This run uses the ASAP7 PDK with modified .lib files. The gates' delay, capacitance and power values were changed, so the results differ from those of the original ASAP7. The other PDK files (.lef, .gds, wire RC) are unchanged.

## config.mk

```make
export PLATFORM = asap7
export DESIGN_NAME = seg7_scan_display_ctrl
export DESIGN_NICKNAME = d
export VERILOG_FILES = /design/src/rtl/seg7_scan_display_ctrl_pkg.sv /design/src/rtl/seg7_scan_display_ctrl_bin2bcd_iter.sv /design/src/rtl/seg7_scan_display_ctrl.sv
export SDC_FILE = /design/constraint.sdc
export NUM_CORES = 1
export LEC_CHECK = 0
export BUFFER_PORTS_ARGS = -buffer_cell BUFx4_ASAP7_75t_R
export CORE_MARGIN = 1.5
export CORE_UTILIZATION = 25
export CORNER = WC
export CTS_BUF_LIST = BUFx8_ASAP7_75t_R
export CTS_CLUSTER_SIZE = 10
export DETAILED_ROUTE_END_ITERATION = 10
export MAX_ROUTING_LAYER = M5
export SLEW_MARGIN = 40
export SYNTH_ARGS = -nofsm -noshare
export SYNTH_HDL_FRONTEND = slang
export SYNTH_SLANG_ARGS = --single-unit
export WC_NLDM_LIB_FILES = /design/modified/asap7sc7p5t_AO_RVT_SS_nldm_211120.lib /design/modified/asap7sc7p5t_INVBUF_RVT_SS_nldm_220122.lib /design/modified/asap7sc7p5t_OA_RVT_SS_nldm_211120.lib /design/modified/asap7sc7p5t_SIMPLE_RVT_SS_nldm_211120.lib /design/modified/asap7sc7p5t_SEQ_RVT_SS_nldm_220123.lib
```

## constraint.sdc

```tcl
# times in ps, capacitances in fF
create_clock -name clk -period 1170 [get_ports clk]
set_clock_uncertainty 10 [all_clocks]
set_input_delay 58.5 -clock clk [delete_from_list [all_inputs] [get_ports clk]]
set_output_delay 58.5 -clock clk [all_outputs]
set_load 1 [all_outputs]
```

## src/rtl/seg7_scan_display_ctrl_pkg.sv

```systemverilog
// seg7_pkg: shared state enum, segment codes and helpers for the scanned 7-segment display path
package seg7_pkg;
  typedef enum logic [1:0] {IDLE, SHIFT, LATCH} state_t;
  localparam logic [6:0] SEG_BLANK = 7'h00;
  localparam logic [6:0] SEG_DASH  = 7'h40;
  localparam logic [6:0] SEG_CODE [16] = '{
    7'h3F, 7'h06, 7'h5B, 7'h4F, 7'h66, 7'h6D, 7'h7D, 7'h07,
    7'h7F, 7'h6F, 7'h00, 7'h00, 7'h00, 7'h00, 7'h00, 7'h00
  };
  // ceil(w*log10(2)+1) using a fixed-point log10(2)
  function automatic int bcd_digits(int w);
    return w * 30103 / 100000 + 2;
  endfunction
  localparam int BCD_DIGITS_DEF = bcd_digits(11);
  function automatic logic [6:0] seg_encode(logic [3:0] n, logic blank, logic dash);
    return dash ? SEG_DASH : blank ? SEG_BLANK : SEG_CODE[n];
  endfunction
endpackage

```

## src/rtl/seg7_scan_display_ctrl_bin2bcd_iter.sv

```systemverilog
// bin2bcd_iter: iterative double-dabble converter, one bit per cycle
module bin2bcd_iter
  import seg7_pkg::*;
#(
  parameter int W  = 11,
  parameter int ND = BCD_DIGITS_DEF
) (
  input  logic            clk,
  input  logic            reset,
  input  logic [W-1:0]    din,
  input  logic            load,
  output logic            busy,
  output logic            done,
  output logic [4*ND-1:0] bcd
);
  localparam int CW = $clog2(W + 1);
  state_t state, state_n;
  logic [W-1:0] bin;
  logic [CW-1:0] cnt;
  logic [4*ND-1:0] adj;
  always_ff @(posedge clk or posedge reset)
    if (reset) state <= IDLE;
    else state <= state_n;
  always_comb begin
    state_n = (state == IDLE) ? (load ? SHIFT : IDLE) :
              (state == SHIFT) ? (cnt == CW'(W - 1) ? LATCH : SHIFT) : IDLE;
    adj = bcd;
    for (int i = 0; i < ND; i++)
      adj[4*i +: 4] = bcd[4*i +: 4] >= 4'd5 ? bcd[4*i +: 4] + 4'd3 : bcd[4*i +: 4];
  end
  always_ff @(posedge clk or posedge reset)
    if (reset) begin
      bin <= '0;
      bcd <= '0;
      cnt <= '0;
    end else if (state == IDLE && load) begin
      bin <= din;
      bcd <= '0;
      cnt <= '0;
    end else if (state == SHIFT) begin
      {bcd, bin} <= {adj, bin} << 1;
      cnt <= cnt + 1'b1;
    end
  assign busy = state != IDLE;
  assign done = state == LATCH;
endmodule

```

## src/rtl/seg7_scan_display_ctrl.sv

```systemverilog
// seg7_scan_display_ctrl: measurement select, BCD conversion and multiplexed 7-segment scan
module seg7_scan_display_ctrl
  import seg7_pkg::*;
#(
  parameter int DATA_W   = 11,
  parameter int DIGITS   = 4,
  parameter int SCAN_DIV = 50000,
  parameter int DP_POS   = 0,
  parameter int SEG_AL   = 1
) (
  input  logic              clk,
  input  logic              reset,
  input  logic [DATA_W-1:0] dato_a,
  input  logic [DATA_W-1:0] dato_b,
  input  logic              modo,
  input  logic              load,
  output logic              busy,
  output logic              done,
  output logic              overflow,
  output logic [6:0]        seg,
  output logic              dp,
  output logic [DIGITS-1:0] an
);
  localparam int ND = bcd_digits(DATA_W);
  localparam int XW = 4 * (ND > DIGITS ? ND : DIGITS);
  localparam int SW = SCAN_DIV > 1 ? $clog2(SCAN_DIV) : 1;
  localparam int IW = DIGITS > 1 ? $clog2(DIGITS) : 1;
  localparam logic AL = SEG_AL != 0;
  logic [4*ND-1:0] bcd;
  logic [XW-1:0] bcd_x;
  logic [4*DIGITS-1:0] disp, disp_n;
  logic valid, valid_n, ovf_n, blank_n, dp_n;
  logic [SW-1:0] cnt;
  logic [IW-1:0] idx, idx_n;
  logic [6:0] seg_n;
  logic [DIGITS-1:0] an_n;
  bin2bcd_iter #(.W(DATA_W), .ND(ND)) u_conv (
    .clk(clk),
    .reset(reset),
    .din(modo ? dato_b : dato_a),
    .load(load),
    .busy(busy),
    .done(done),
    .bcd(bcd)
  );
  assign bcd_x   = XW'(bcd);
  assign disp_n  = done ? bcd_x[4*DIGITS-1:0] : disp;
  assign ovf_n   = done ? |(bcd_x >> (4 * DIGITS)) : overflow;
  assign valid_n = valid | done;
  assign idx_n   = (cnt == SW'(SCAN_DIV - 1)) ? (idx == IW'(DIGITS - 1) ? '0 : idx + 1'b1) : idx;
  // Outputs are registered from next-state values so they track the display register without lag
  assign blank_n = idx_n != '0 && (disp_n >> (4 * idx_n)) == '0;
  assign seg_n   = seg_encode(disp_n[4*idx_n +: 4], blank_n, ovf_n);
  assign an_n    = DIGITS'(1) << idx_n;
  assign dp_n    = DP_POS < DIGITS && int'(idx_n) == DP_POS;
  // Display stays dark until the first conversion lands, and again after any reset
  always_ff @(posedge clk or posedge reset)
    if (reset) begin
      cnt      <= '0;
      idx      <= '0;
      disp     <= '0;
      overflow <= 1'b0;
      valid    <= 1'b0;
      seg      <= {7{AL}};
      an       <= {DIGITS{AL}};
      dp       <= AL;
    end else begin
      cnt      <= cnt == SW'(SCAN_DIV - 1) ? '0 : cnt + 1'b1;
      idx      <= idx_n;
      disp     <= disp_n;
      overflow <= ovf_n;
      valid    <= valid_n;
      seg      <= valid_n ? seg_n ^ {7{AL}} : {7{AL}};
      an       <= valid_n ? an_n ^ {DIGITS{AL}} : {DIGITS{AL}};
      dp       <= (valid_n & dp_n) ^ AL;
    end
endmodule

```

## asap7_excerpts/config.mk

```make
# Some lines of asap7/config.mk
# A value set with ?= is a default, which the design's own settings replace.
export DONT_USE_CELLS          = *x1p*_ASAP7* *xp*_ASAP7*
export DONT_USE_CELLS          += SDF* ICG*
export IO_PLACER_H             ?= M4
export IO_PLACER_V             ?= M5
export PLACE_DENSITY ?= 0.60
export MIN_ROUTING_LAYER       ?= M2
export MIN_CLK_ROUTING_LAYER   ?= M4
export MAX_ROUTING_LAYER       ?= M7
```

## asap7_excerpts/tech.lef

```lef
# Some lines of asap7/lef/asap7_tech_1x_201209.lef
LAYER M1
  TYPE ROUTING ;
  DIRECTION VERTICAL ;
  PITCH 0.036 ;
  WIDTH 0.018 ;
END M1
LAYER M2
  TYPE ROUTING ;
  DIRECTION HORIZONTAL ;
  WIDTH 0.018 ;
  PITCH 0.045 0.036 ;
END M2
LAYER M3
  TYPE ROUTING ;
  DIRECTION VERTICAL ;
  PITCH 0.036 ;
  WIDTH 0.018 ;
END M3
LAYER M4
  TYPE ROUTING ;
  DIRECTION HORIZONTAL ;
  PITCH 0.048 ;
  WIDTH 0.024 ;
END M4
LAYER M5
  TYPE ROUTING ;
  DIRECTION VERTICAL ;
  PITCH 0.048 ;
  WIDTH 0.024 ;
END M5
LAYER M6
  TYPE ROUTING ;
  DIRECTION HORIZONTAL ;
  PITCH 0.064 ;
  WIDTH 0.032 ;
END M6
LAYER M7
  TYPE ROUTING ;
  DIRECTION VERTICAL ;
  PITCH 0.064 ;
  WIDTH 0.032 ;
  TYPE ROUTING ;
  DIRECTION VERTICAL ;
END M7
# Some lines of asap7/lef/asap7sc7p5t_28_R_1x_220121a.lef
SITE asap7sc7p5t
  CLASS CORE ;
  SIZE 0.054 BY 0.270 ;
END asap7sc7p5t
```

## asap7_excerpts/setRC.tcl

```tcl
# Some lines of asap7/setRC.tcl
# kohm/um and fF/um, for estimates until the routed wires are extracted.
set_layer_rc -layer M2 -resistance 4.62311E-02 -capacitance 1.84542E-01
set_layer_rc -layer M3 -resistance 3.63251E-02 -capacitance 1.53955E-01
set_layer_rc -layer M4 -resistance 2.03083E-02 -capacitance 1.89434E-01
set_layer_rc -layer M5 -resistance 1.93005E-02 -capacitance 1.71593E-01
set_layer_rc -layer M6 -resistance 1.18619E-02 -capacitance 1.76146E-01
set_layer_rc -layer M7 -resistance 1.25311E-02 -capacitance 1.47030E-01
set_wire_rc -signal -resistance 3.23151E-02 -capacitance 1.73323E-01
set_wire_rc -clock -resistance 5.13971E-02 -capacitance 1.44549E-01
```

## asap7_excerpts/modified/cells.lib

```liberty
/* modified .lib (not the original values) */
/* Excerpt of the modified library that the flow read. It holds, for a selection of cell families,
   the type with the most total area after synthesis of the first run. Some cells of the worst setup
   path after layout of the first run are included. Delay tables are given for some arcs of that
   path, cut to the rows and columns near its slews and loads. Of an arc's conditions, only those
   that set its delay on the path are kept. Further tables are examples, with their first few index
   points only. All files have the units and conditions of the first. Everything else is left out.
   */
/* /design/modified/asap7sc7p5t_AO_RVT_SS_nldm_211120.lib (modified) */
library (asap7sc7p5t_AO_RVT_SS_nldm_211120) {
  delay_model : table_lookup;
  capacitive_load_unit (1,ff);
  leakage_power_unit : "1pW";
  time_unit : "1ps";
  voltage_unit : "1V";
  nom_voltage : 0.63;
  lu_table_template (delay_template_7x7_x1) {
    variable_1 : input_net_transition;
    variable_2 : total_output_net_capacitance;
  }
  power_lut_template (power_template_7x7_x1) {
    variable_1 : input_transition_time;
    variable_2 : total_output_net_capacitance;
  }
  cell (AO21x1_ASAP7_75t_R) {
    area : 0.08748;
    leakage_power () {
      value : 2138.06;
    }
    pin (Y) {
      direction : output;
      function : "(A1 * A2) + (B)";
      timing () {
        related_pin : "A1";
        timing_sense : positive_unate;
        timing_type : combinational;
        cell_rise (delay_template_7x7_x1) {
          index_1 ("5, 10");
          index_2 ("0.72, 1.44");
          values ( \
            "24.0398, 29.1553", \
            "25.27, 30.3885" \
          );
        }
      }
      internal_power () {
        related_pin : "B";
        when : "(!A1 * !A2)";
        rise_power (power_template_7x7_x1) {
          index_1 ("5, 10, 20");
          index_2 ("0.72, 1.44, 2.88");
          values ( \
            "0.0809161, 0.0835705, 0.0855991", \
            "0.0785722, 0.0813293, 0.0835496", \
            "0.0742627, 0.0767022, 0.0794646" \
          );
        }
      }
    }
    pin (A1) {
      direction : input;
      capacitance : 0.509361;
      rise_capacitance : 0.509361;
      fall_capacitance : 0.501989;
    }
    pin (A2) {
      direction : input;
      capacitance : 0.522969;
      rise_capacitance : 0.522734;
      fall_capacitance : 0.522969;
    }
    pin (B) {
      direction : input;
      capacitance : 0.52385;
      rise_capacitance : 0.520088;
      fall_capacitance : 0.52385;
    }
  }
}
/* /design/modified/asap7sc7p5t_INVBUF_RVT_SS_nldm_220122.lib (modified) */
library (asap7sc7p5t_INVBUF_RVT_SS_nldm_211120) {
  lu_table_template (delay_template_7x7_x1) {
    variable_1 : input_net_transition;
    variable_2 : total_output_net_capacitance;
  }
  cell (BUFx2_ASAP7_75t_R) {
    area : 0.0729;
    leakage_power () {
      value : 4978.78;
    }
    pin (Y) {
      direction : output;
      function : "A";
    }
    pin (A) {
      direction : input;
      capacitance : 0.612865;
      rise_capacitance : 0.612865;
      fall_capacitance : 0.612714;
    }
  }
  cell (BUFx3_ASAP7_75t_R) {
    area : 0.08748;
    pin (Y) {
      direction : output;
      function : "A";
      timing () {
        related_pin : "A";
        timing_sense : positive_unate;
        timing_type : combinational;
        cell_fall (delay_template_7x7_x1) {
          index_1 ("20, 40, 80");
          index_2 ("2.88, 5.76");
          values ( \
            "36.4892, 42.6521", \
            "44.0396, 50.2258", \
            "55.9395, 62.3965" \
          );
        }
      }
    }
    pin (A) {
      direction : input;
      capacitance : 0.711125;
      rise_capacitance : 0.711064;
      fall_capacitance : 0.711125;
    }
  }
  cell (INVx1_ASAP7_75t_R) {
    area : 0.04374;
    leakage_power () {
      value : 1386.03;
    }
    pin (Y) {
      direction : output;
      function : "!A";
      timing () {
        related_pin : "A";
        timing_sense : negative_unate;
        timing_type : combinational;
        cell_rise (delay_template_7x7_x1) {
          index_1 ("5, 10, 20");
          index_2 ("0.72, 1.44, 2.88");
          values ( \
            "12.9168, 19.0103, 31.0423", \
            "15.2172, 21.3526, 33.3984", \
            "19.773, 26.0374, 38.1103" \
          );
        }
      }
    }
    pin (A) {
      direction : input;
      capacitance : 0.688732;
      rise_capacitance : 0.688732;
      fall_capacitance : 0.687953;
    }
  }
}
/* /design/modified/asap7sc7p5t_OA_RVT_SS_nldm_211120.lib (modified) */
library (asap7sc7p5t_OA_RVT_SS_nldm_211120) {
  lu_table_template (delay_template_7x7_x1) {
    variable_1 : input_net_transition;
    variable_2 : total_output_net_capacitance;
  }
  cell (OA211x2_ASAP7_75t_R) {
    area : 0.11664;
    pin (Y) {
      direction : output;
      function : "(A1 * B * C) + (A2 * B * C)";
      timing () {
        related_pin : "C";
        timing_sense : positive_unate;
        timing_type : combinational;
        when : "(A1 * !A2 * B)";
        cell_rise (delay_template_7x7_x1) {
          index_1 ("20, 40");
          index_2 ("5.76, 11.52");
          values ( \
            "65.2221, 86.3176", \
            "69.3699, 90.4355" \
          );
        }
      }
    }
    pin (A1) {
      direction : input;
      capacitance : 0.443468;
      rise_capacitance : 0.441053;
      fall_capacitance : 0.443468;
    }
    pin (A2) {
      direction : input;
      capacitance : 0.471775;
      rise_capacitance : 0.471775;
      fall_capacitance : 0.471334;
    }
    pin (B) {
      direction : input;
      capacitance : 0.357643;
      rise_capacitance : 0.357643;
      fall_capacitance : 0.352736;
    }
    pin (C) {
      direction : input;
      capacitance : 0.367653;
      rise_capacitance : 0.367653;
      fall_capacitance : 0.360904;
    }
  }
  cell (OAI21x1_ASAP7_75t_R) {
    area : 0.11664;
    leakage_power () {
      value : 4333.91;
    }
    pin (Y) {
      direction : output;
      function : "(!A1 * !A2) + (!B)";
    }
    pin (A1) {
      direction : input;
      capacitance : 1.00768;
      rise_capacitance : 1.00768;
      fall_capacitance : 0.99811;
    }
    pin (A2) {
      direction : input;
      capacitance : 0.85688;
      rise_capacitance : 0.85688;
      fall_capacitance : 0.855049;
    }
    pin (B) {
      direction : input;
      capacitance : 1.14421;
      rise_capacitance : 1.14331;
      fall_capacitance : 1.14421;
    }
  }
}
/* /design/modified/asap7sc7p5t_SIMPLE_RVT_SS_nldm_211120.lib (modified) */
library (asap7sc7p5t_SIMPLE_RVT_SS_nldm_211120) {
  lu_table_template (delay_template_7x7_x1) {
    variable_1 : input_net_transition;
    variable_2 : total_output_net_capacitance;
  }
  power_lut_template (power_template_7x7_x1) {
    variable_1 : input_transition_time;
    variable_2 : total_output_net_capacitance;
  }
  cell (AND3x1_ASAP7_75t_R) {
    area : 0.08748;
    leakage_power () {
      value : 3663.95;
    }
    pin (Y) {
      direction : output;
      function : "(A * B * C)";
      timing () {
        related_pin : "B";
        timing_sense : positive_unate;
        timing_type : combinational;
        cell_fall (delay_template_7x7_x1) {
          index_1 ("20, 40, 80");
          index_2 ("0.72, 1.44, 2.88");
          values ( \
            "33.1006, 38.0829, 47.1756", \
            "40.8218, 45.9393, 55.0541", \
            "51.0989, 56.4514, 65.8531" \
          );
        }
      }
      internal_power () {
        related_pin : "C";
        rise_power (power_template_7x7_x1) {
          index_1 ("5, 10");
          index_2 ("0.72, 1.44, 2.88");
          values ( \
            "0.055732, 0.057803, 0.0599325", \
            "0.0544019, 0.056427, 0.0585543" \
          );
        }
      }
    }
    pin (A) {
      direction : input;
      capacitance : 0.691322;
      rise_capacitance : 0.689278;
      fall_capacitance : 0.691322;
    }
    pin (B) {
      direction : input;
      capacitance : 0.644028;
      rise_capacitance : 0.644028;
      fall_capacitance : 0.6325;
    }
    pin (C) {
      direction : input;
      capacitance : 0.643032;
      rise_capacitance : 0.643032;
      fall_capacitance : 0.629277;
    }
  }
  cell (NAND2x1_ASAP7_75t_R) {
    area : 0.08748;
    leakage_power () {
      value : 1346.27;
    }
    pin (Y) {
      direction : output;
      function : "(!A) + (!B)";
      timing () {
        related_pin : "B";
        timing_sense : negative_unate;
        timing_type : combinational;
        cell_fall (delay_template_7x7_x1) {
          index_1 ("80, 160, 320");
          index_2 ("1.44, 2.88, 5.76, 11.52");
          values ( \
            "55.1068, 75.6159, 105.946, 154.23", \
            "71.1195, 99.2862, 141.446, 203.6", \
            "89.4202, 128.58, 186.789, 270.913" \
          );
        }
      }
    }
    pin (A) {
      direction : input;
      capacitance : 1.33185;
      rise_capacitance : 1.33185;
      fall_capacitance : 1.28508;
    }
    pin (B) {
      direction : input;
      capacitance : 1.3312;
      rise_capacitance : 1.33107;
      fall_capacitance : 1.3312;
    }
  }
  cell (NOR2x1_ASAP7_75t_R) {
    area : 0.08748;
    leakage_power () {
      value : 3232.55;
    }
    pin (Y) {
      direction : output;
      function : "(!A * !B)";
      timing () {
        related_pin : "A";
        timing_sense : negative_unate;
        timing_type : combinational;
        cell_rise (delay_template_7x7_x1) {
          index_1 ("5, 10");
          index_2 ("0.72, 1.44, 2.88");
          values ( \
            "25.1005, 33.4706, 50.0283", \
            "28.0382, 36.4705, 53.0962" \
          );
        }
      }
    }
    pin (A) {
      direction : input;
      capacitance : 1.12825;
      rise_capacitance : 1.09571;
      fall_capacitance : 1.12825;
    }
    pin (B) {
      direction : input;
      capacitance : 1.14678;
      rise_capacitance : 1.14678;
      fall_capacitance : 1.14472;
    }
  }
  cell (OR3x1_ASAP7_75t_R) {
    area : 0.08748;
    leakage_power () {
      value : 2992.33;
    }
    pin (Y) {
      direction : output;
      function : "(A) + (B) + (C)";
    }
    pin (A) {
      direction : input;
      capacitance : 0.659015;
      rise_capacitance : 0.659015;
      fall_capacitance : 0.658127;
    }
    pin (B) {
      direction : input;
      capacitance : 0.613084;
      rise_capacitance : 0.605171;
      fall_capacitance : 0.613084;
    }
    pin (C) {
      direction : input;
      capacitance : 0.613709;
      rise_capacitance : 0.602988;
      fall_capacitance : 0.613709;
    }
  }
  cell (OR4x2_ASAP7_75t_R) {
    area : 0.11664;
    pin (Y) {
      direction : output;
      function : "(A) + (B) + (C) + (D)";
      timing () {
        related_pin : "A";
        timing_sense : positive_unate;
        timing_type : combinational;
        cell_fall (delay_template_7x7_x1) {
          index_1 ("80, 160, 320");
          index_2 ("1.44, 2.88, 5.76");
          values ( \
            "84.1756, 91.6836, 103.289", \
            "102.053, 109.839, 121.843", \
            "128.326, 136.554, 148.808" \
          );
        }
      }
    }
    pin (A) {
      direction : input;
      capacitance : 0.662886;
      rise_capacitance : 0.662886;
      fall_capacitance : 0.659447;
    }
    pin (B) {
      direction : input;
      capacitance : 0.609322;
      rise_capacitance : 0.602405;
      fall_capacitance : 0.609322;
    }
    pin (C) {
      direction : input;
      capacitance : 0.606475;
      rise_capacitance : 0.598319;
      fall_capacitance : 0.606475;
    }
    pin (D) {
      direction : input;
      capacitance : 0.627942;
      rise_capacitance : 0.616728;
      fall_capacitance : 0.627942;
    }
  }
  cell (TIEHIx1_ASAP7_75t_R) {
    area : 0.04374;
    leakage_power () {
      value : 1.5235;
    }
    pin (H) {
      direction : output;
      function : "1";
    }
  }
  cell (XNOR2x2_ASAP7_75t_R) {
    area : 0.16038;
    leakage_power () {
      value : 8134.3;
    }
    pin (Y) {
      direction : output;
      function : "(A * B) + (!A * !B)";
      timing () {
        related_pin : "A";
        timing_sense : positive_unate;
        timing_type : combinational;
        when : "B";
        cell_rise (delay_template_7x7_x1) {
          index_1 ("5, 10");
          index_2 ("1.44, 2.88");
          values ( \
            "35.4485, 41.9905", \
            "36.9196, 43.464" \
          );
        }
      }
    }
    pin (A) {
      direction : input;
      capacitance : 0.866103;
      rise_capacitance : 0.865322;
      fall_capacitance : 0.866103;
    }
    pin (B) {
      direction : input;
      capacitance : 0.824439;
      rise_capacitance : 0.824439;
      fall_capacitance : 0.742702;
    }
  }
}
/* /design/modified/asap7sc7p5t_SEQ_RVT_SS_nldm_220123.lib (modified) */
library (asap7sc7p5t_SEQ_RVT_SS_nldm_220123) {
  lu_table_template (delay_template_7x7) {
    variable_1 : input_net_transition;
    variable_2 : total_output_net_capacitance;
  }
  power_lut_template (passive_power_template_7x1) {
    variable_1 : input_transition_time;
  }
  cell (DFFASRHQNx1_ASAP7_75t_R) {
    area : 0.37908;
    leakage_power () {
      value : 7207.9;
    }
    pin (QN) {
      direction : output;
      function : "IQN";
      timing () {
        related_pin : "CLK";
        timing_sense : non_unate;
        timing_type : rising_edge;
        cell_fall (delay_template_7x7) {
          index_1 ("10, 20, 40, 80");
          index_2 ("1.44, 2.88, 5.76");
          values ( \
            "152.891, 176.602, 210.898", \
            "159.034, 182.753, 217.063", \
            "170.564, 194.299, 228.586", \
            "189.021, 212.758, 247.08" \
          );
        }
      }
    }
    pin (CLK) {
      direction : input;
      capacitance : 0.464361;
      rise_capacitance : 0.464361;
      fall_capacitance : 0.463734;
      internal_power () {
        when : "(!D * !RESETN * !SETN * !QN)";
        rise_power (passive_power_template_7x1) {
          index_1 ("5, 10, 20");
          values ( \
            "0.127361, 0.126418, 0.124924" \
          );
        }
      }
    }
    pin (D) {
      direction : input;
      capacitance : 0.564758;
      rise_capacitance : 0.564758;
      fall_capacitance : 0.558212;
    }
    pin (RESETN) {
      direction : input;
      capacitance : 0.753307;
      rise_capacitance : 0.753307;
      fall_capacitance : 0.750141;
    }
    pin (SETN) {
      direction : input;
      capacitance : 1.09826;
      rise_capacitance : 1.09826;
      fall_capacitance : 1.09771;
    }
    ff (IQN,IQNN) {
      clear : "!SETN";
      clocked_on : "CLK";
      next_state : "!D";
      preset : "!RESETN";
    }
  }
}
```

(results with the modified .lib)
# Word level (Yosys, flattened, before mapping)

Memory sizes are Yosys's and may differ from the RTL's.
Index checks and enable logic that the tools add are counted.

$add $sub $neg: 8
$mul: 0
Div/mod/pow operators: 0
Order comparisons: 6
Equality and inequality tests: 5
Shift operators: 3
Muxes and demuxes: 27
Bitwise logic cells: 6
Reductions and logical operators: 9

Operators with widths:

| cell                                                                  | count |
|---|---|
| 20-bit 2-to-1 mux                                                     | 2 |
| 7-bit 2-to-1 mux                                                      | 5 |
| 11-bit 2-to-1 mux                                                     | 3 |
| 16-bit 2-to-1 mux                                                     | 2 |
| 4-bit 2-to-1 mux                                                      | 7 |
| 4-bit by 3-bit >= comparator with 1-bit output, second input constant | 5 |
| 16-bit by 1-bit adder with 16-bit output, second input constant       | 1 |
| 4-bit by 2-bit adder with 4-bit output, second input constant         | 4 |
| 16-bit == test, second input constant                                 | 1 |
| 16-bit logical NOT                                                    | 1 |
| 16-bit by 5-bit indexed part select with 4-bit output                 | 1 |
| 16-bit by 4-bit right shift with 16-bit output                        | 1 |
| 2-bit 2-to-1 mux                                                      | 5 |
| 7-bit NOT                                                             | 1 |
| 2-bit nonzero test                                                    | 3 |
| 5-bit >= comparator, second input constant                            | 1 |
| 4-bit NOT with 5-bit output                                           | 1 |
| 4-bit by 1-bit adder with 4-bit output, second input constant         | 1 |
| 2-bit == test, second input constant                                  | 2 |
| 4-bit == test, second input constant                                  | 1 |
| 2-bit logical NOT                                                     | 2 |
| 4-bit NOT                                                             | 1 |
| 4-bit OR reduction                                                    | 1 |
| 1-bit by 2-bit left shift with 4-bit output, first input constant     | 1 |
| 9 further kinds                                                       | 11 |

Bits in registers: 85
Bits in latches: 0
Bits in writable memories: 0
Memory bits (read-only): 112
Bits of input ports: 26
Output and inout bits: 15
Logic and storage cells: 77
Memories: 1

Memories:

| memory          | depth | bits a word | rd ports | clocked after Yosys merged registers in | wr ports | line                             | text |
|---|---|---|---|---|---|---|---|
| (no name shown) | 16    | 7           | 1        | 0                                       | 0        | seg7_scan_display_ctrl_pkg.sv:16 | `return dash ? SEG_DASH : blank ? SEG_BLANK : SEG_CODE[n];` |

# Depth between registers and ports, before layout

Gate-level depths: netlist of the first run.

Word-level depth: 12
Depth in mapped cells: 12
Gate-level depth less buffers: 10

# Hierarchy

Synthesis of the first run repeated with hierarchy kept, for this count alone.

Cell total of the unflattened synthesis: 522
Area total of the unflattened synthesis: 74.387 µm²

Modules (own cells, without submodules):

| module                 | times used | cells each | area an instance (µm²) | sequential area each (µm²) |
|---|---|---|---|---|
| seg7_scan_display_ctrl | 1          | 321        | 44.265                 | 17.817 |
| bin2bcd_iter           | 1          | 201        | 30.122                 | 14.026 |

# Worst setup path before layout of the first run

No wires, ideal clock.

Path kind: register to register
From: register cnt[0]
To: register seg[1]
Library setup time: 70.2 ps
Arrival: 750.9 ps
Data required time: 1089.8 ps
Slack: 338.9 ps
Cell stages (with the launch flop): 11
Period minus slack after synthesis: 831.1 ps
Cell sequence: DFFASRHQNx1 OR4x2 INVx3 AND4x1 BUFx6f XNOR2x2 OA211x2 BUFx3 OR3x1 OA211x2 NAND2x2

Word-level cells in the longest chain between the ends: 11
Elaborated cells between the ends (all ways): 15

Ends and longest elaborated chain:

| what                                                  | line                             | text |
|---|---|---|
| from (decl)                                           | seg7_scan_display_ctrl.sv:33     | `logic [SW-1:0] cnt;` |
| from (signal assigned)                                | seg7_scan_display_ctrl.sv:68     | `cnt <= cnt == SW'(SCAN_DIV - 1) ? '0 : cnt + 1'b1;` |
| 16-bit == test *                                      | seg7_scan_display_ctrl.sv:50     | `assign idx_n = (cnt == SW'(SCAN_DIV - 1)) ? (idx == IW'(DIGITS - 1) ? '0 : idx + 1'b1) : idx;` |
| 2-bit 2-to-1 mux *                                    | seg7_scan_display_ctrl.sv:50     |  |
| 16-bit by 5-bit indexed part select with 4-bit output | seg7_scan_display_ctrl.sv:53     | `assign seg_n = seg_encode(disp_n[4*idx_n +: 4], blank_n, ovf_n);` |
| 4-bit NOT with 5-bit output (implied by the code)     | seg7_scan_display_ctrl_pkg.sv:16 |  |
| memory read 16 x 7 bit                                | n/a                              |  |
| 7-bit 2-to-1 mux (implied by the code) (2 in series)  | seg7_scan_display_ctrl_pkg.sv:16 |  |
| 7-bit 2-to-1 mux * (2 in series)                      | seg7_scan_display_ctrl_pkg.sv:16 |  |
| 7-bit NOT (no source line) *                          | n/a                              |  |
| 7-bit 2-to-1 mux *                                    | seg7_scan_display_ctrl.sv:73     | `seg <= valid_n ? seg_n ^ {7{AL}} : {7{AL}};` |
| to (signal assigned)                                  | seg7_scan_display_ctrl.sv:64     | `seg <= {7{AL}};` |
| to (signal assigned)                                  | seg7_scan_display_ctrl.sv:73     |  |
| to (decl)                                             | seg7_scan_display_ctrl.sv:20     | `output logic [6:0] seg,` |

Every way passes the cells marked *; elsewhere a longest branch is shown, timed or not. The select of a mux whose other input is x is not followed.
A chain may end at the register's enable or synchronous reset.

# Worst setup path after layout of the first run

Ends and elaborated chain as after synthesis.

# Use of the excerpt's cells after synthesis of the first run

Instances and area:

| cell type                     | count | total area (µm²) |
|---|---|---|
| DFFASRHQNx1                   | 84    | 31.843 |
| AO21x1                        | 53    | 4.636 |
| AND3x1                        | 43    | 3.762 |
| OR3x1                         | 32    | 2.799 |
| OAI21x1                       | 22    | 2.566 |
| INVx1                         | 58    | 2.537 |
| BUFx2                         | 32    | 2.333 |
| XNOR2x2                       | 11    | 1.764 |
| NAND2x1                       | 18    | 1.575 |
| NOR2x1                        | 12    | 1.050 |
| OA211x2                       | 8     | 0.933 |
| BUFx3                         | 4     | 0.350 |
| OR4x2                         | 1     | 0.117 |
| TIEHIx1                       | 1     | 0.044 |
| types not in the excerpt (21) | 125   | 13.807 |
| all cells                     | 504   | 70.115 |

# Cell delays on the worst setup path of the routed design of the first run

Loads are pin plus wire capacitance. Wire resistance can move a delay away from a plain table lookup.

Path kind: register to register
Launch clock arrival: 88.8 ps

Arc by arc:

| cell type   | timing arc | transitions  | wire delay to the input (ps) | slew at the input (ps) | output load (fF) | cell delay (ps) |
|---|---|---|---|---|---|---|
| DFFASRHQNx1 | CLK to QN  | rise to fall | 0.0                          | 28.7                   | 4.19             | 203.1 |
| OR4x2       | A to Y     | fall to fall | 0.7                          | 125.6                  | 5.11             | 110.8 |
| OR4x1       | C to Y     | fall to fall | 0.8                          | 52.6                   | 4.12             | 90.3 |
| BUFx3       | A to Y     | fall to fall | 0.2                          | 60.5                   | 5.35             | 55.2 |
| BUFx3       | A to Y     | fall to fall | 0.9                          | 29.9                   | 4.97             | 44.4 |
| AND3x1      | B to Y     | fall to fall | 0.7                          | 27.3                   | 1.12             | 38.7 |
| OAI21x1     | A1 to Y    | fall to rise | 0.1                          | 22.0                   | 0.42             | 19.6 |
| OA211x2     | C to Y     | rise to rise | 0.0                          | 39.1                   | 11.10            | 88.0 |
| NAND2x1     | B to Y     | rise to fall | 1.4                          | 100.1                  | 3.16             | 84.7 |
| OR4x1       | A to Y     | fall to fall | 0.2                          | 101.1                  | 2.62             | 88.4 |
| NAND2x2     | A to Y     | fall to rise | 0.2                          | 45.4                   | 0.64             | 46.6 |

Arrival: 963.8 ps
Data required time: 1193.3 ps
Slack: 229.4 ps

(results with the modified .lib)
==> results.cfg, run 1 <==
[status]
status = complete, no violations

[logic_synthesis]
syn-cell-area_um2 = 70.1
synth_warnings = 1
ys_seq_area_frac = 0.454
ys_seq_elements = 84
ys.flop_type = DFFASRHQNx1
ys_types = 35
synth.avg_cell_area_um2 = 0.139
async_flop_share = 1.00
syn_inst = 504

[place]
hpwl_um = 952
gp_congestion = 0.595
dpl_worst_slack_ps = 236
placed_cells = 741
io_buffer_count = 40

[finish]
n_antenna_cell = 0
finalNonFillerCells = 771
syn2layout_area_growth_pct = 20.3
utilization = 0.307
fillers = 1268
drive_above_1_share = 0.282
finalNetCount = 670

[sta]
fin_crit_ps = 941
hold_viol = 0
relSlewSlack = 0.447
period_share = 0.804
worstMarginPinSlew_ps = 177
fmax_ghz = 1.06
worst_slack_ps = 229
hold_slack_ps = 14.3
rsz0062_at_grt = no
fin_setup_tns_ps = 0
finalSetupViolCount = 0
final_max_slew_viol_count = 0

[worst_hold_path]
holdCritPathClass = input pin to register

[floorplan]
fp.dieW_um = 19.7
core_um2 = 275
initial_utilization = 0.255
io_pins = 41
rows = 61
fp.dieArea_um2 = 390
die_h_um = 19.7

[global_route]
overflow = 0
first_global_vias = 4334
grtUsageTotal = 0.0536
grt_pass1_wl_um = 2130
grt_max_degree = 33

[routing]
drt_iter0_drc = 148
vias = 4835
ant_nets = 0
wl_per_cell_um = 1.68
wirelength_um = 1300
routed_via_density = 6.27
m3_length_um = 573
top_layer = M5
wl_m2_um = 593
drtPass1Iterations = 4
m4_length_um = 113
drcViolationCount = 0

[clock_network]
cts_made_buffers = 9
clockBufferDepth = 2
worstSkewPairLatency_ps = 89
clock-sinks = 84
root_buffer = BUFx8
postCtsHoldBufs = 2
cts_setup_buffers = 0
htree_levels = 3
cts_tree = done
clkTransAtPathRegs_ps = 29
cts_resized = 0

[run]
maxCapViolations = 0

[worst_setup_path]
crit_fanout = 13
crit_required_ps = 1193
cp-start-kind = register
critPathCaptureType = register
crit_type = register to register
worst_ep_arrival_time_ps = 964

[power]
combPwrFrac = 0.566
seqPwrFrac = 0.276
p_leak_nw = 1770
ir_worst_vdd_mv = 1.25
internal-power_w = 0.000132
switchingPower_w = 0.000127
pwr-share-clk = 0.159
power.density_nw_per_um2 = 3100
switching_share = 0.487
[sequential cells by signal, summed over array words and instances, names as in the netlist]
register      cells
u_conv.bcd       20
cnt              16
disp             16
u_conv.bin       11
seg               7
an                4
u_conv.cnt        4
idx               2
u_conv.state      2
overflow          1
valid             1
[power by group through the flow]
stage / clock network (W) / logic [W] / registers, W
floorplan: 0 / 0.000128 / 0.0000711
global placement: 0 / 0.000135 / 0.0000780
detailed placement: 0 / 0.000143 / 0.0000749
CTS: 0.0000425 / 0.000143 / 0.0000740
global route: 0.0000447 / 0.000157 / 0.0000738
finish: 0.0000414 / 0.000148 / 0.0000721
[critical path, stage by stage, from the launching register on]
cell and delay, ps:
DFFASRHQNx1 203, OR4x2 111, OR4x1 90, BUFx3 55
BUFx3 44, AND3x1 39, OAI21x1 20, OA211x2 88
NAND2x1 85, OR4x1 88, NAND2x2 47
[final cells by class]
cell class | instances | area (µm²) | area share
timing repair buffer | 84 | 7.92 | 0.0938
tap | 122 | 3.56 | 0.0422
clock inverter | 7 | 0.496 | 0.00588
sequential | 84 | 31.8 | 0.377
tie | 84 | 3.67 | 0.0436
multi-input combinational | 319 | 32.4 | 0.384
clock buffer | 9 | 1.57 | 0.0187
inverter | 62 | 2.87 | 0.0340
[synthesized netlist by cell type (14+ instances only)]
| library cell | count | area share |
|---|---|---|
| DFFASRHQNx1 | 84 | 0.45 |
| INVx1 | 58 | 0.036 |
| AO21x1 | 53 | 0.066 |
| AND3x1 | 43 | 0.054 |
| BUFx2 | 32 | 0.033 |
| OR3x1 | 32 | 0.040 |
| AND2x2 | 27 | 0.034 |
| OAI21x1 | 22 | 0.037 |
| OA21x2 | 19 | 0.028 |
| NAND2x1 | 18 | 0.022 |
| AOI21x1 | 17 | 0.028 |
| AO32x1 | 14 | 0.023 |
[cell usage in the layout (no fill, tap or decap), types with 3 or more instances in the layout]
master / instances
OR2x2: 6
BUFx4: 40
AO21x1: 53
BUFx2: 33
OR3x1: 32
INVx4: 3
XOR2x2: 3
OA211x2: 8
OA21x2: 19
BUFx6f: 4
BUFx8: 9
AND4x1: 8
NOR2x1: 12
OAI22x1: 5
AOI21x1: 17
DFFASRHQNx1: 84
INVx1: 58
AND3x1: 43
OR4x1: 8
AO32x1: 14
XNOR2x2: 11
INVx2: 5
TIEHIx1: 84
BUFx3: 5
NAND2x1: 18
OAI21x1: 22
AND2x2: 27
[through the flow]
step                      power, W  instance area, µm²
after floorplan           0.000199                73.7
after global placement    0.000213                79.3
after detailed placement  0.000217                81.0
after CTS                 0.000260                83.2
after global routing      0.000276                84.4
final                     0.000261                84.4
[cell families (layout without fill, tap and decap cells)]
group | count (synthesis) | after routing | synth area share
flops | 84 | 84 | 0.454
other cells | 1 | 84 | 0.000624
xor+xnor | 16 | 16 | 0.0370
simple gates | 160 | 160 | 0.207
compound gates | 143 | 143 | 0.218
buf+inv | 100 | 162 | 0.0828
[layer usage]
metal  track usage  vias up
M3          0.0723      199
M4          0.0180       16
M2           0.104     2710
M6               -        0
M1               -     1910
M5         0.00829        0
M7               -        -
[final timing paths]
check / slack (ps) / depth (start not counted) / endpoint / start
max: 229 / 10 / seg[1] / cnt[0]
max in group asynchronous: 824 / 7 / seg[6] / reset
min in group asynchronous: 22 / 4 / u_conv.bin[7] / reset
max reg2reg: 229 / 10 / seg[1] / cnt[0]
min: 14 / 3 / u_conv.bin[0] / dato_a[0]
min reg2reg: 114 / 1 / disp[4] / disp[4]
Note: power is estimated with default switching activity, not from simulation.
==> run 2: changes to the inputs <==
--- a/config.mk
+++ b/config.mk
@@ -5,6 +5,7 @@
 export SDC_FILE = /design/constraint.sdc
 export NUM_CORES = 1
 export LEC_CHECK = 0
+export ABC_AREA = 1
 export BUFFER_PORTS_ARGS = -buffer_cell BUFx4_ASAP7_75t_R
 export CORE_MARGIN = 1.5
 export CORE_UTILIZATION = 25
==> constraint.sdc (replaced) <==
# times in ps, capacitances in fF
create_clock -name clk -period 920 [get_ports clk]
set_clock_uncertainty 10 [all_clocks]
set_input_delay 46 -clock clk [delete_from_list [all_inputs] [get_ports clk]]
set_output_delay 46 -clock clk [all_outputs]
set_load 1 [all_outputs]
(results with the modified .lib)
==> run 2 against run 1 <==
Net effect:
- via count is 3.5% lower
- area after synthesis is 0.37% lower
- non-clock buffer count is 30 lower
- register-to-register slack worse by 160 ps
- clock power is 27% higher
- core utilization is 1.1 points lower
- power is 20% higher
- cell area is 3.5% lower
- routed wire length is 2.8% lower
- die area is 0.31% lower
- clock-buffer cell count is 1 higher
- critical endpoint unchanged
- largest cell class is now flip-flops and latches
==> results.cfg, run 2 <==
[logic_synthesis]
syn-cell-area_um2 = 69.9
ys.flop_type = DFFASRHQNx1
synth_warnings = 1
synth.avg_cell_area_um2 = 0.136
ys_top_cells_by_count = DFFASRHQNx1 (84), INVx1 (82), AO21x1 (56)
ys_seq_elements = 84
yosys.area.top_type_share = 0.456
async_flop_share = 1.00
yosys.cell_count.top_type = DFFASRHQNx1
yosysTopAreaCell = DFFASRHQNx1
ys_seq_area_frac = 0.456
ys_types = 33
synthTopCellsByArea = DFFASRHQNx1 (46%), AO21x1 (7.0%), INVx1 (5.1%), AND2x2 (5.0%), AO32x1 (4.7%)
syn_inst = 512

[clock_network]
cts_resized = 0
htree_levels = 3
cts_setup_buffers = 0
postCtsHoldBufs = 1
cts_made_buffers = 9
clkTransAtPathRegs_ps = 28
clock-sinks = 84
clockBufferDepth = 2
worstSkewPairLatency_ps = 89
cts_tree = done
root_buffer = BUFx8

[power]
switchingPower_w = 0.000144
internal-power_w = 0.000169
pwr-share-clk = 0.167
power.density_nw_per_um2 = 3860
switching_share = 0.459
combPwrFrac = 0.540
ir_worst_vdd_mv = 2.05
seqPwrFrac = 0.294
p_leak_nw = 1660

[worst_setup_path]
critPathCaptureType = register
cp-startpoint = u_conv.state[1]
crit_path_end = seg[1]
timing.rr.start = u_conv.state[1]
crit_fanout = 21
cp-start-kind = register
crit_type = register to register
r2r_setup_slack_ps = 67
worst_ep_arrival_time_ps = 880
timing.rr.end = seg[1]
crit_required_ps = 947
r2r_cells = 12

[sta]
rsz0062_at_grt = no
finalSetupViolCount = 0
hold_viol = 0
period_share = 0.928
relSlewSlack = 0.488
fin_crit_ps = 853
final_max_slew_viol_count = 0
worstMarginPinSlew_ps = 164
fin_setup_tns_ps = 0
fmax_ghz = 1.17
worst_slack_ps = 66.7

[global_route]
grtUsageTotal = 0.0525
overflow = 0
grt_max_degree = 45
first_global_vias = 4299
grt_pass1_wl_um = 2080

[finish]
largest_register_ffs = 20
syn2layout_area_growth_pct = 16.5
n_antenna_cell = 0
most-common-layout-cells = DFFASRHQNx1 (84), TIEHIx1 (84), INVx1 (83)
reg_top3 = u_conv.bcd x20, cnt x16, disp x16
drive_above_1_share = 0.270
regMostFlops = u_conv.bcd
fillers = 1233
finalNetCount = 643

[floorplan]
io_pins = 41
initial_utilization = 0.254
core_um2 = 275
rows = 61
fp.dieW_um = 19.7
fp.dieArea_um2 = 389
die_h_um = 19.7

[routing]
drtPass1Iterations = 4
ant_nets = 0
drcViolationCount = 0
drt_iter0_drc = 87
routed_via_density = 6.27
wl_per_cell_um = 1.69
wirelength_um = 1260
vias = 4666

[place]
hpwl_um = 935
dpl_worst_slack_ps = 69.1
gp_congestion = 0.637
io_buffer_count = 40

[status]
status = complete, no violations

[run]
maxCapViolations = 0

[worst_hold_path]
holdCritPathClass = input pin to asynchronous set/reset pin
run 2: worst min-delay path by stage:
stage	end	slack, ps	cells past startpoint
final	u_conv.bin[6]	8	4
after floorplan	u_conv.bin[1]	73	2
after global placement	cnt[1]	81	2
after CTS	cnt[13]	6	3
after detailed placement	cnt[1]	83	2
after global routing	u_conv.bin[6]	5	4
run 2: per-stage QoR:
step | util | hold slack, ps | instances | instance area, µm² | total power, W
after CTS | 0.294 | 6.16 | 741 | 80.9 | 0.000317
after detailed placement | 0.286 | 82.8 | 724 | 78.7 | 0.000263
after floorplan | - | 72.7 | 595 | 73.5 | 0.000253
after global placement | 0.286 | 81.2 | 724 | 78.7 | 0.000262
final | 0.296 | 8.14 | 744 | 81.4 | 0.000315
after global routing | 0.296 | 4.92 | 744 | 81.4 | 0.000332
run 2: critical path: stages, from the launching register on:
cell and delay, ps:
DFFASRHQNx1 183, INVx3 48, AND2x4 84, INVx3 70, AND2x2 63, AOI21x1 29, INVx1 27, OR2x2 41
AOI22x1 68, INVx3 49, AND2x2 60, AND2x4 43, OAI21x1 20
run 2: cells by family (layout without fill, tap and decap cells):
logic type	Yosys count	after routing	share of synthesized area
flops	84	84	0.456
simple gates	125	125	0.161
compound gates	151	151	0.235
xor+xnor	18	18	0.0413
buf+inv	133	160	0.105
other cells	1	84	0.000626
run 2: area by class of cell:
cell class / count / area [µm²] / area share
tie: 84 / 3.67 / 0.0451
tap: 122 / 3.56 / 0.0437
timing repair buffer: 54 / 5.41 / 0.0665
inverter: 90 / 4.17 / 0.0512
sequential: 84 / 31.8 / 0.391
multi-input combinational: 294 / 30.6 / 0.376
clock inverter: 6 / 0.379 / 0.00466
clock buffer: 10 / 1.75 / 0.0215
run 2: per-layer routing:
layer / vias up / track usage / routed length [µm]
M7: - / - / 0
M6: 0 / - / 0
M5: 0 / 0.0166 / 69
M4: 56 / 0.00921 / 79
M3: 198 / 0.0770 / 596
M2: 2603 / 0.0947 / 513
M1: 1809 / - / -
run 2: power by group through the flow:
stage	logic (W)	clock network, W	registers, W
after floorplan	0.000164	0	0.0000897
after global placement	0.000169	0	0.0000932
after detailed placement	0.000170	0	0.0000935
after CTS	0.000170	0.0000537	0.0000925
after global routing	0.000181	0.0000563	0.0000944
final	0.000170	0.0000524	0.0000923
